--- config.mk ---
export PLATFORM = asap7
export DESIGN_NAME = otf_digit_converter
export DESIGN_NICKNAME = d
export VERILOG_FILES = /design/src/rtl/otf_pkg.sv /design/src/rtl/bs_digit_decode.sv /design/src/rtl/otf_digit_converter.sv
export SDC_FILE = /design/constraint.sdc
export NUM_CORES = 1
export LEC_CHECK = 0
export ABC_AREA = 1
export BUFFER_PORTS_ARGS = -buffer_cell BUFx3_ASAP7_75t_R
export CAP_MARGIN = 20
export CORE_UTILIZATION = 50
export CORNER = TC
export CTS_CLUSTER_DIAMETER = 20
export CTS_CLUSTER_SIZE = 20
export DETAILED_ROUTE_END_ITERATION = 7
export GPL_TIMING_DRIVEN = 0
export PLACE_DENSITY = 0.73
export REMOVE_ABC_BUFFERS = 1
export SYNTH_ARGS = -nofsm -noshare
export SYNTH_HDL_FRONTEND = slang
export SYNTH_SLANG_ARGS = --single-unit
--- constraint.sdc ---
# times in ps, capacitances in fF
create_clock -name clk -period 230 [get_ports clk]
set_input_delay 23 -clock clk [delete_from_list [all_inputs] [get_ports clk]]
set_output_delay 23 -clock clk [all_outputs]
set_load 1 [all_outputs]
--- src/rtl/otf_pkg.sv ---
// Shared types for the on-the-fly digit converter and the online-unit selection logic.
package otf_pkg;

  typedef enum logic {
    IDLE = 1'b0,
    ACC  = 1'b1
  } state_e;

  typedef enum logic [1:0] {
    ZERO = 2'd0,
    POS  = 2'd1,
    NEG  = 2'd2
  } digit_e;

  // QM starts one ulp below Q = 0, i.e. every bit set; replicated to the register width.
  localparam logic QM_RST_FILL = 1'b1;

endpackage

--- src/rtl/bs_digit_decode.sv ---
// Borrow-save digit decode: (d_p, d_n) -> {+1, 0, -1}; both-set cancels to zero.
module bs_digit_decode
  import otf_pkg::*;
(
  input  logic       d_p,
  input  logic       d_n,
  output logic [1:0] digit
);

  digit_e dec;

  // Map the bit pair onto the decoded-digit enum.
  always_comb begin
    dec = ZERO;
    if (d_p && !d_n) begin
      dec = POS;
    end else if (!d_p && d_n) begin
      dec = NEG;
    end
  end

  assign digit = dec;

endmodule

--- src/rtl/otf_digit_converter.sv ---
// Serial MSD-first on-the-fly conversion of borrow-save digits into an (N+1)-bit
// two's-complement fraction, using the Q / QM = Q-1 candidate pair so no carry ripples.
module otf_digit_converter
  import otf_pkg::*;
#(
  parameter int N = 16
) (
  input  logic       clk,
  input  logic       rst_n,
  input  logic       start,
  input  logic       in_valid,
  input  logic       d_p,
  input  logic       d_n,
  output logic       busy,
  output logic       out_valid,
  output logic [N:0] result
);

  localparam int W  = N + 1;
  localparam int CW = $clog2(N + 1);
  localparam logic [W-1:0]  QM_INIT  = {W{QM_RST_FILL}};
  localparam logic [CW-1:0] CNT_LAST = CW'(N);

  state_e        state_q, state_d;
  logic [CW-1:0] cnt_q, cnt_d;
  logic [W-1:0]  q_q, q_d;
  logic [W-1:0]  qm_q, qm_d;
  logic [W-1:0]  result_q, result_d;
  logic          out_valid_q, out_valid_d;

  logic [1:0]    digit_raw;
  digit_e        digit;
  logic          accept;
  logic          done;
  logic [W-1:0]  q_base, qm_base;
  logic [CW-1:0] cnt_base, cnt_inc;

  bs_digit_decode u_decode (
    .d_p   (d_p),
    .d_n   (d_n),
    .digit (digit_raw)
  );

  assign digit = digit_e'(digit_raw);

  // Digit accept, candidate-register update and completion detect.
  always_comb begin
    accept   = in_valid && (start || (state_q == ACC));
    // A start digit discards any operand in flight and applies itself to fresh candidates.
    q_base   = start ? '0 : q_q;
    qm_base  = start ? QM_INIT : qm_q;
    cnt_base = start ? '0 : cnt_q;
    cnt_inc  = cnt_base + CW'(1);
    cnt_d    = cnt_q;
    q_d      = q_q;
    qm_d     = qm_q;
    done     = 1'b0;
    if (accept) begin
      cnt_d = cnt_inc;
      done  = (cnt_inc == CNT_LAST);
      unique case (digit)
        POS: begin
          q_d  = {q_base[W-2:0], 1'b1};
          qm_d = {q_base[W-2:0], 1'b0};
        end
        NEG: begin
          q_d  = {qm_base[W-2:0], 1'b1};
          qm_d = {qm_base[W-2:0], 1'b0};
        end
        default: begin
          q_d  = {q_base[W-2:0], 1'b0};
          qm_d = {qm_base[W-2:0], 1'b1};
        end
      endcase
    end
  end

  // Next state: the N-th digit ends the operand, any other accepted digit keeps accumulating.
  always_comb begin
    state_d = state_q;
    if (done) begin
      state_d = IDLE;
    end else if (accept) begin
      state_d = ACC;
    end
  end

  // State, digit counter and candidate registers.
  always_ff @(posedge clk or negedge rst_n) begin
    if (!rst_n) begin
      state_q <= IDLE;
      cnt_q   <= '0;
      q_q     <= '0;
      qm_q    <= QM_INIT;
    end else begin
      state_q <= state_d;
      cnt_q   <= cnt_d;
      q_q     <= q_d;
      qm_q    <= qm_d;
    end
  end

  // Output stage inputs: result is only loaded on completion, otherwise held.
  always_comb begin
    out_valid_d = done;
    result_d    = done ? q_d : result_q;
  end

  // Registered outputs, so nothing combinational reaches result / out_valid from the inputs.
  always_ff @(posedge clk or negedge rst_n) begin
    if (!rst_n) begin
      out_valid_q <= 1'b0;
      result_q    <= '0;
    end else begin
      out_valid_q <= out_valid_d;
      result_q    <= result_d;
    end
  end

  // Moore outputs decoded from registers.
  always_comb begin
    busy      = (state_q == ACC);
    out_valid = out_valid_q;
    result    = result_q;
  end

endmodule
==> impl_metrics.json, run 1 <==
{
  "status": "finished, violations left",
  "violations": "hold timing, setup timing",
  "vdd_drop_max_mv": 3.17,
  "rows": 34,
  "cts_buffers": 5,
  "dr_wl_m3_um": 454,
  "worstMarginPinSlew_ps": 240,
  "htreeDepth": 2,
  "die_x_um": 11.5,
  "remaining_drc_errors": 0,
  "layout_common_cells": "56 x DFFASRHQNx1, 56 x TIEHIx1, 53 x OAI21x1",
  "die_height_um": 11.5,
  "grt_max_degree": 57,
  "synth.ff_latch_count": 56,
  "die-area_um2": 132,
  "syn_to_final_growth_pct": 26.6,
  "finClkSkew_ps": 6.26,
  "num_vias": 3234,
  "dr.max_layer_used": "M5",
  "clk_latency_ps": 58,
  "initial_core_util": 0.521,
  "nFillCells": 451,
  "ys_warn_count": 1,
  "syn_area_per_cell_um2": 0.148,
  "clockBufferDepth": 2,
  "finalWirelength_um": 899,
  "coreArea_um2": 86.8,
  "io_buffers": 24,
  "cp-start-kind": "flop",
  "final-setup-viol-count": 35,
  "worstPathRequired_ps": 269,
  "ys_types": 22,
  "antennaDiodeCount": 0,
  "drt_iter0_drc": 95,
  "maxSlewViolCount": 0,
  "crit_path_end_kind": "flop",
  "path_class": "flop to flop",
  "hold_ws_ps": -3.88,
  "finalHoldViolCount": 2,
  "max_slew_margin": 0.251,
  "powerDensity_mw_per_mm2": 10200,
  "io_pins": 25,
  "maxCapViolCount": 0,
  "wl_m4_um": 96,
  "timing.fmax_mhz": 4150,
  "grt_pass1_vias": 2837,
  "clock-root-buffer": "BUFx2",
  "vias_per_cell": 6.61,
  "crit_arrival_ps": 280,
  "overflow": 0,
  "fin_total_pwr_uw": 581,
  "drive_above_1_share": 0.297,
  "drtPass1Iterations": 2,
  "dpl.hpwl_um": 492,
  "gp_congestion": 0.519,
  "grt_pass1_wl_mm": 1.39,
  "grt_use_total": 0.0793,
  "grt_setup_unrepaired": "yes",
  "cts_tree": "done",
  "wl_per_cell_um": 1.84,
  "period_share": 1.05,
  "finalCriticalPeriod_ps": 241,
  "yosysSeqAreaShare": 0.470,
  "path_clk_slew_ps": 46,
  "nets": 429,
  "m2_length_um": 333,
  "antenna_left": 0,
  "clock-sinks": 56,
  "path_max_fanout": 5,
  "setup_ws_ps": -11.2,
  "synthCells": 306,
  "leakage_nw": 42.0,
  "syn-cell-area_um2": 45.2,
  "hold_class": "input pin to asynchronous set/reset pin"
}
-- sequential cells by signal, summed over array words and instances, names as in the netlist --
name and flops:
busy 1, cnt_q 5, out_valid 1, q_q 16
qm_q 16, result 17
-- worst paths after layout --
check | from | to | slack, ps | depth (start not counted)
max | busy | result[7] | -11 | 7
min | rst_n | cnt_q[1] | -4 | 2
max reg2reg | busy | result[7] | -11 | 7
min reg2reg | q_q[3] | q_q[3] | 53 | 1
max in group asynchronous | rst_n | qm_q[2] | 130 | 2
min in group clk | d_p | result[15] | 9 | 5
-- cell type report --
cell class | count | area [um^2] | area share
multi-input combinational | 200 | 21.9 | 0.384
sequential | 56 | 21.2 | 0.371
timing repair buffer | 73 | 7.77 | 0.136
tie | 56 | 2.45 | 0.0428
tap | 68 | 1.98 | 0.0347
inverter | 31 | 1.44 | 0.0252
clock buffer | 5 | 0.365 | 0.00638
-- critical path, cell delays in order, from the launching register on --
cell and delay, ps:
DFFASRHQNx1 76, BUFx3 28, INVx3 10, OAI21x1 21
NOR2x2 22, NAND3x2 19, BUFx6f 27, OAI21x1 14
-- power by group --
part	leakage (nW)	internal [mW]	total, mW	switching (mW)
combinational	32.5	0.0825	0.194	0.112
clock	0.341	0.0227	0.105	0.0824
sequential	9.14	0.254	0.281	0.0277
total	42.0	0.359	0.581	0.222
-- what timing repair did --
| item | CTS | global route |
|---|---|---|
| hold buffers | 2 | 0 |
| endpoints found under the hold margin | 42 | 0 |
| setup buffers | 12 | 25 |
| pin swaps | 7 | 7 |
| setup endpoints to repair | 50 | 50 |
| gates resized for setup | 22 | 6 |
| gates cloned | 5 | 3 |
-- synthesized netlist by cell type --
master / instances / area, um^2
DFFASRHQNx1: 56 / 21.2
OR3x1: 2 / 0.175
BUFx2: 17 / 1.24
INVx1: 28 / 1.22
OAI21x1: 52 / 6.07
NOR2x1: 21 / 1.84
NAND3x1: 4 / 0.642
XOR2x2: 1 / 0.160
OR2x2: 15 / 1.31
AO21x1: 17 / 1.49
NOR2x2: 1 / 0.146
AOI21x1: 9 / 1.05
OA21x2: 13 / 1.33
INVx3: 1 / 0.0729
OAI22x1: 15 / 2.19
TIEHIx1: 1 / 0.0437
NAND2x1: 41 / 3.59
BUFx3: 2 / 0.175
BUFx12f: 1 / 0.262
AND3x1: 6 / 0.525
NAND3x2: 1 / 0.292
INVx2: 2 / 0.117
-- stage by stage --
step / setup TNS, ps / instances / worst slack (ps) / cell area, um^2 / util
6_report: -175 / 489 / -11.2 / 57.2 / 0.659
5_1_grt: -397 / 489 / -15.6 / 57.2 / 0.659
4_1_cts: -34.6 / 461 / -4.22 / 54.2 / 0.624
3_5_place_dp: -5116 / 437 / -171 / 50.7 / 0.585
3_3_place_gp: -15895 / 433 / -420 / 50.0 / 0.576
2_1_floorplan: -9044 / 341 / -273 / 45.9 / -
-- kinds of logic after synthesis --
logic type | Yosys count | synth area share
simple gates | 91 | 0.189
xor+xnor | 1 | 0.00355
flops | 56 | 0.470
buf+inv | 51 | 0.0685
other cells | 1 | 0.000969
compound gates | 106 | 0.268
-- per-layer routing --
metal  global-route usage  up-vias
M2                  0.197     1849
M4                 0.0194       17
M3                  0.157      193
M5                 0.0158        0
M6                      0        0
M1                      -     1175
M7                      0        -
No activity file was read; power rests on OpenSTA's default activity.
==> run 2: changes to the inputs <==
- CELL_PAD_IN_SITES_DETAIL_PLACEMENT: unset -> 1
- CELL_PAD_IN_SITES_GLOBAL_PLACEMENT: unset -> 2
- CORE_UTILIZATION: 50 -> 38
- PLACE_DENSITY: 0.73 -> unset
- PLACE_DENSITY_LB_ADDON: unset -> 0.1
==> run 2 against run 1 <==
Effect of this change: via count decreased by 6.4%; total power grew 6.1%; register-to-register slack better by 12 ps; maximum frequency is 5.4% higher; critical path depth unchanged; the flow now finishes without violations; wire length up 2.0%; count of clock-buffer cells in the layout is 2 higher; design area shrank 3.0%.
==> impl_metrics.json, run 2 (synthesized netlist as in run 1, its figures left out) <==
{
  "grt_pass1_wl_mm": 1.53,
  "pwr-share-comb": 0.296,
  "tns_ps": 0,
  "initial_core_util": 0.385,
  "dpl_cell_area_um2": 50.9,
  "cts_buffers": 5,
  "dp_cells": 449,
  "p_sw_uw": 225,
  "cp-start-kind": "flop",
  "clock-sinks": 56,
  "syn_to_final_growth_pct": 22.8,
  "grt_use_total": 0.0721,
  "hold_class": "input pin to asynchronous set/reset pin",
  "antennaDiodeCount": 0,
  "path_cells": "BUFx3, INVx3, OAI21x1, NOR2x2, NAND3x2, BUFx6f, OAI21x1",
  "gp_congestion": 0.503,
  "final_cells": 481,
  "fin_total_pwr_uw": 616,
  "antenna_left": 0,
  "setup_ws_ps": 1.21,
  "finalHoldViolCount": 0,
  "drt_iter0_drc": 58,
  "die-area_um2": 166,
  "die_x_um": 12.9,
  "cts_tree": "done",
  "die_height_um": 12.9,
  "finalWirelength_um": 917,
  "path_class": "flop to flop",
  "rows": 40,
  "leakage_nw": 38.6,
  "timing.fmax_mhz": 4370,
  "maxCapViolCount": 0,
  "drive_above_1_share": 0.257,
  "crit_path_end_kind": "flop",
  "max_slew_margin": 0.366,
  "io_buffers": 24,
  "p_seq_frac": 0.457,
  "nets": 407,
  "clock-root-buffer": "BUFx4",
  "fin_area_um2": 55.5,
  "status": "finished, final reports clean",
  "dp_slack_ps": -207,
  "maxSlewViolCount": 0,
  "worst_path_most_repeated_cell": "OAI21x1",
  "wl_per_cell_um": 1.91,
  "path_clk_slew_ps": 30,
  "worstPathRequired_ps": 271,
  "clk_latency_ps": 60,
  "worstMarginPinSlew_ps": 203,
  "vdd_drop_max_mv": 4.10,
  "grt_max_degree": 57,
  "final_util": 0.473,
  "hold_ws_ps": 5.41,
  "crit_buf_inv": 3,
  "cp_slowest_stage_delay_ps": 70,
  "period_share": 0.995,
  "htreeDepth": 2,
  "remaining_drc_errors": 0,
  "io_pins": 25,
  "finalCriticalPeriod_ps": 229,
  "layout_common_cells": "56 x DFFASRHQNx1, 56 x TIEHIx1, 53 x OAI21x1",
  "p_clk_frac": 0.247,
  "overflow": 0,
  "nFillCells": 727,
  "intPower_uw": 391,
  "largest_reg_flops": 17,
  "critPathSlowestCell": "DFFASRHQNx1",
  "grt_pass1_vias": 2971,
  "swShare": 0.366,
  "num_vias": 3027,
  "powerDensity_mw_per_mm2": 11100,
  "dpl.hpwl_um": 532,
  "path_max_fanout": 9,
  "final-setup-viol-count": 0,
  "drtPass1Iterations": 3,
  "grt_setup_unrepaired": "yes",
  "crit_arrival_ps": 270,
  "finClkSkew_ps": 4.62,
  "clockBufferDepth": 2,
  "vias_per_cell": 6.29,
  "coreArea_um2": 117,
  "cp_top_family": "flip-flops"
}
run 2: cell count changes in the layout (fill, tap and decap cells not counted), sizes merged:
cell  delta
BUF     -20
run 2: timing repair:
action,4_1_cts,5_1_grt
setup endpoints to repair,56,25
endpoints found under the hold margin,33,0
cloned,3,0
setup buffers,17,4
resized for setup,21,2
pin swaps,7,2
hold buffers,2,0
run 2: final timing paths:
kind / end / cells after the start / startpoint / slack, ps
min in group clk: q_q[15] / 5 / d_p / 11
worst max-delay path: result[5] / 7 / busy / 1
worst max register to register: result[5] / 7 / busy / 1
worst min register to register: q_q[9] / 1 / q_q[9] / 54
max in group asynchronous: qm_q[8] / 2 / rst_n / 129
worst min-delay path: result[16] / 2 / rst_n / 5
run 2: cell type report:
class / instances / area (um^2) / area share
Clock buffer: 7 / 0.787 / 0.0142
Timing Repair Buffer: 51 / 5.32 / 0.0960
Tap cell: 80 / 2.33 / 0.0421
Sequential cell: 56 / 21.2 / 0.383
Tie cell: 56 / 2.45 / 0.0442
Multi-Input combinational cell: 200 / 21.9 / 0.394
Inverter: 31 / 1.49 / 0.0268
run 2: power groups by stage:
| stage | clock network, mW | registers (mW) | logic [mW] |
|---|---|---|---|
| after floorplan | 0 | 0.285 | 0.129 |
| after global placement | 0 | 0.288 | 0.163 |
| after detailed placement | 0 | 0.288 | 0.165 |
| after CTS | 0.157 | 0.282 | 0.182 |
| after global routing | 0.163 | 0.284 | 0.194 |
| final | 0.152 | 0.282 | 0.182 |
run 2: routing by layer:
layer | routed length, um | up-vias | share of wire | GRT usage
M7 | 0 | - | 0 | 0
M6 | 0 | 0 | 0 | 0
M5 | 19 | 0 | 0.021 | 0.0169
M4 | 50 | 22 | 0.055 | 0.0154
M3 | 456 | 104 | 0.50 | 0.148
M2 | 391 | 1768 | 0.43 | 0.171
M1 | - | 1133 | - | -
run 2: worst register-to-register path, stage delays in order (launching register included):
cell	delay, ps
DFFASRHQNx1	70
BUFx3	28
INVx3	11
OAI21x1	18
NOR2x2	23
NAND3x2	15
BUFx6f	26
OAI21x1	19
==> run 3: changes to the inputs <==
- ABC_AREA: 1 -> unset
==> run 3 against run 2 <==
Effect of this change: the flow now finishes with violations (setup timing); count of clock-buffer cells in the layout rose by 1; critical path depth shrank 2; die area decreased by 4.9%; core utilization grew 0.89 points; global-route usage about the same; critical endpoint is now result[2]; highest routed layer unchanged.
==> impl_metrics.json, run 3 <==
{
  "antenna_left": 0,
  "yosys.area.top_type": "DFFASRHQNx1",
  "fin_area_um2": 52.1,
  "crit_path_end_kind": "flop",
  "critPathSlowestCell": "DFFASRHQNx1",
  "cts_tree": "done",
  "die-area_um2": 158,
  "reg2reg_from": "busy",
  "finalCriticalPeriod_ps": 251,
  "antennaDiodeCount": 0,
  "path_max_fanout": 8,
  "nets": 379,
  "finClkSkew_ps": 7.57,
  "grt_setup_unrepaired": "yes",
  "worstMarginPinSlew_ps": 201,
  "r2r_setup_slack_ps": -21,
  "synthCells": 272,
  "syn_to_final_growth_pct": 22.4,
  "synthFlopType": "DFFASRHQNx1",
  "reg2reg_depth": 5,
  "cp-start-kind": "flop",
  "nFillCells": 700,
  "yosysSeqAreaShare": 0.499,
  "multi_input_area_um2": 18.0,
  "wl_per_cell_um": 2.09,
  "vdd_drop_max_mv": 4.07,
  "fin_total_pwr_uw": 711,
  "clk_latency_ps": 61,
  "num_vias": 2988,
  "dpl.hpwl_um": 528,
  "overflow": 0,
  "initial_core_util": 0.394,
  "ys_warn_count": 1,
  "hold_class": "input pin to asynchronous set/reset pin",
  "grt_use_total": 0.0722,
  "cp_slowest_stage_delay_ps": 78,
  "powerDensity_mw_per_mm2": 13700,
  "syn-cell-area_um2": 42.5,
  "cp_top_family": "compound AO/OA/AOI/OAI gates",
  "yosysMostFrequentCell": "DFFASRHQNx1",
  "grt_pass1_wl_mm": 1.48,
  "coreArea_um2": 108,
  "crit_buf_inv": 2,
  "setup_ws_ps": -20.9,
  "io_buffers": 24,
  "finalWirelength_um": 941,
  "layout_common_cells": "56 x DFFASRHQNx1, 56 x TIEHIx1, 44 x BUFx3",
  "drtPass1Iterations": 2,
  "vias_per_cell": 6.64,
  "path_class": "flop to flop",
  "final-setup-viol-count": 40,
  "remaining_drc_errors": 0,
  "maxSlewViolCount": 0,
  "drive_above_1_share": 0.294,
  "finalHoldViolCount": 0,
  "netlist.area_leader.share": 0.499,
  "grt_pass1_vias": 2816,
  "worstPathRequired_ps": 271,
  "leakage_nw": 37.8,
  "clockBufferDepth": 2,
  "largest_reg_flops": 17,
  "hold_ws_ps": 0.678,
  "ys_top_cells_by_area": "DFFASRHQNx1 50%, OAI21x1 7.7%, AO21x1 7.0%, AO221x1 4.8%, OA211x2 4.7%",
  "period_share": 1.09,
  "crit_arrival_ps": 291,
  "violations": "setup timing",
  "timing.fmax_mhz": 3990,
  "max_slew_margin": 0.373,
  "final_cells": 450,
  "seq_area_um2": 21.2,
  "synth_commonest_cells": "56 x DFFASRHQNx1, 38 x INVx1, 34 x AO21x1",
  "die_x_um": 12.6,
  "htreeDepth": 2,
  "rows": 38,
  "ys_types": 30,
  "io_pins": 25,
  "synth.ff_latch_count": 56,
  "dpl_cell_area_um2": 48.1,
  "die_height_um": 12.6,
  "r2r-end": "result[2]",
  "postSynth.asyncResetShare": 1.00,
  "syn_area_per_cell_um2": 0.156,
  "path_clk_slew_ps": 50,
  "status": "finished, violations left",
  "drt_iter0_drc": 54,
  "gp_congestion": 0.517,
  "path_cells": "BUFx3, AO21x2, BUFx6f, AO221x1, OAI21x1",
  "clock-root-buffer": "BUFx2",
  "cts_buffers": 5,
  "clock-sinks": 56,
  "dp_cells": 411,
  "maxCapViolCount": 0,
  "grt_max_degree": 57
}
## run 3: changes by cell type after synthesis, sizes merged, moves of 5 or more
cell,before,now
INV,31,40
OA211,0,17
NOR2,22,4
OAI21,52,28
NAND3,5,0
NAND2,41,5
OAI22,15,1
AO221,0,14
AO21,17,34
OA21,13,4
AOI211,0,11
## run 3: per-stage QoR
step	worst slack, ps	utilization	setup TNS, ps
3_5_place_dp	-97.2	0.445	-3322
6_report	-20.9	0.482	-494
2_1_floorplan	-69.7	-	-2617
3_3_place_gp	-150	0.442	-6371
4_1_cts	-20.3	0.470	-223
5_1_grt	-28.1	0.482	-803
## run 3: area by class of cell
class / count / share of cell area
flip-flops and latches: 56 / 0.408
multi-input cells: 158 / 0.346
repair buffers: 56 / 0.104
tie cells: 56 / 0.0470
well taps: 76 / 0.0426
inverters: 40 / 0.0350
clock buffers: 8 / 0.0182
## run 3: worst max path at each step
stage / to / startpoint / cells after the start
after floorplan: result[10] / busy / 3
after global placement: result[13] / start / 4
after detailed placement: result[13] / start / 5
after CTS: result[9] / busy / 6
after global routing: result[9] / cnt_q[1] / 6
final: result[2] / busy / 5
## run 3: power breakdown
group          leakage [nW]  internal [mW]  switching (mW)
clock                  1.19         0.0732          0.0909
combinational          26.4          0.104           0.101
sequential             10.2          0.306          0.0359
total                  37.8          0.484           0.227
## run 3: layer usage
metal  routed length, um  track usage
M5                    21       0.0176
M3                   487        0.154
M4                    44       0.0160
M7                     0            0
M6                     0            0
M2                   389        0.163
## run 3: cells by family (layout without fill, tap and decap cells)
family          Yosys count  in the layout  share of synthesized area
compound gates          123            124                      0.342
buf+inv                  58            104                     0.0792
flops                    56             56                      0.499
simple gates             34             34                     0.0785
other cells               1             56                    0.00103
## run 3: worst register-to-register path, stage by stage (launching register included)
cell and delay [ps]:
DFFASRHQNx1 78, BUFx3 27, AO21x2 38, BUFx6f 29
AO221x1 42, OAI21x1 17
## run 3: repair_timing
action                     in CTS  in global routing
hold endpoints to repair       43                  0
hold buffers                    3                  0
resized for setup               1                  4
setup endpoints to repair      53                 41
setup buffers                  14                 11
gates cloned                    1                  2
pin swaps                       5                  4
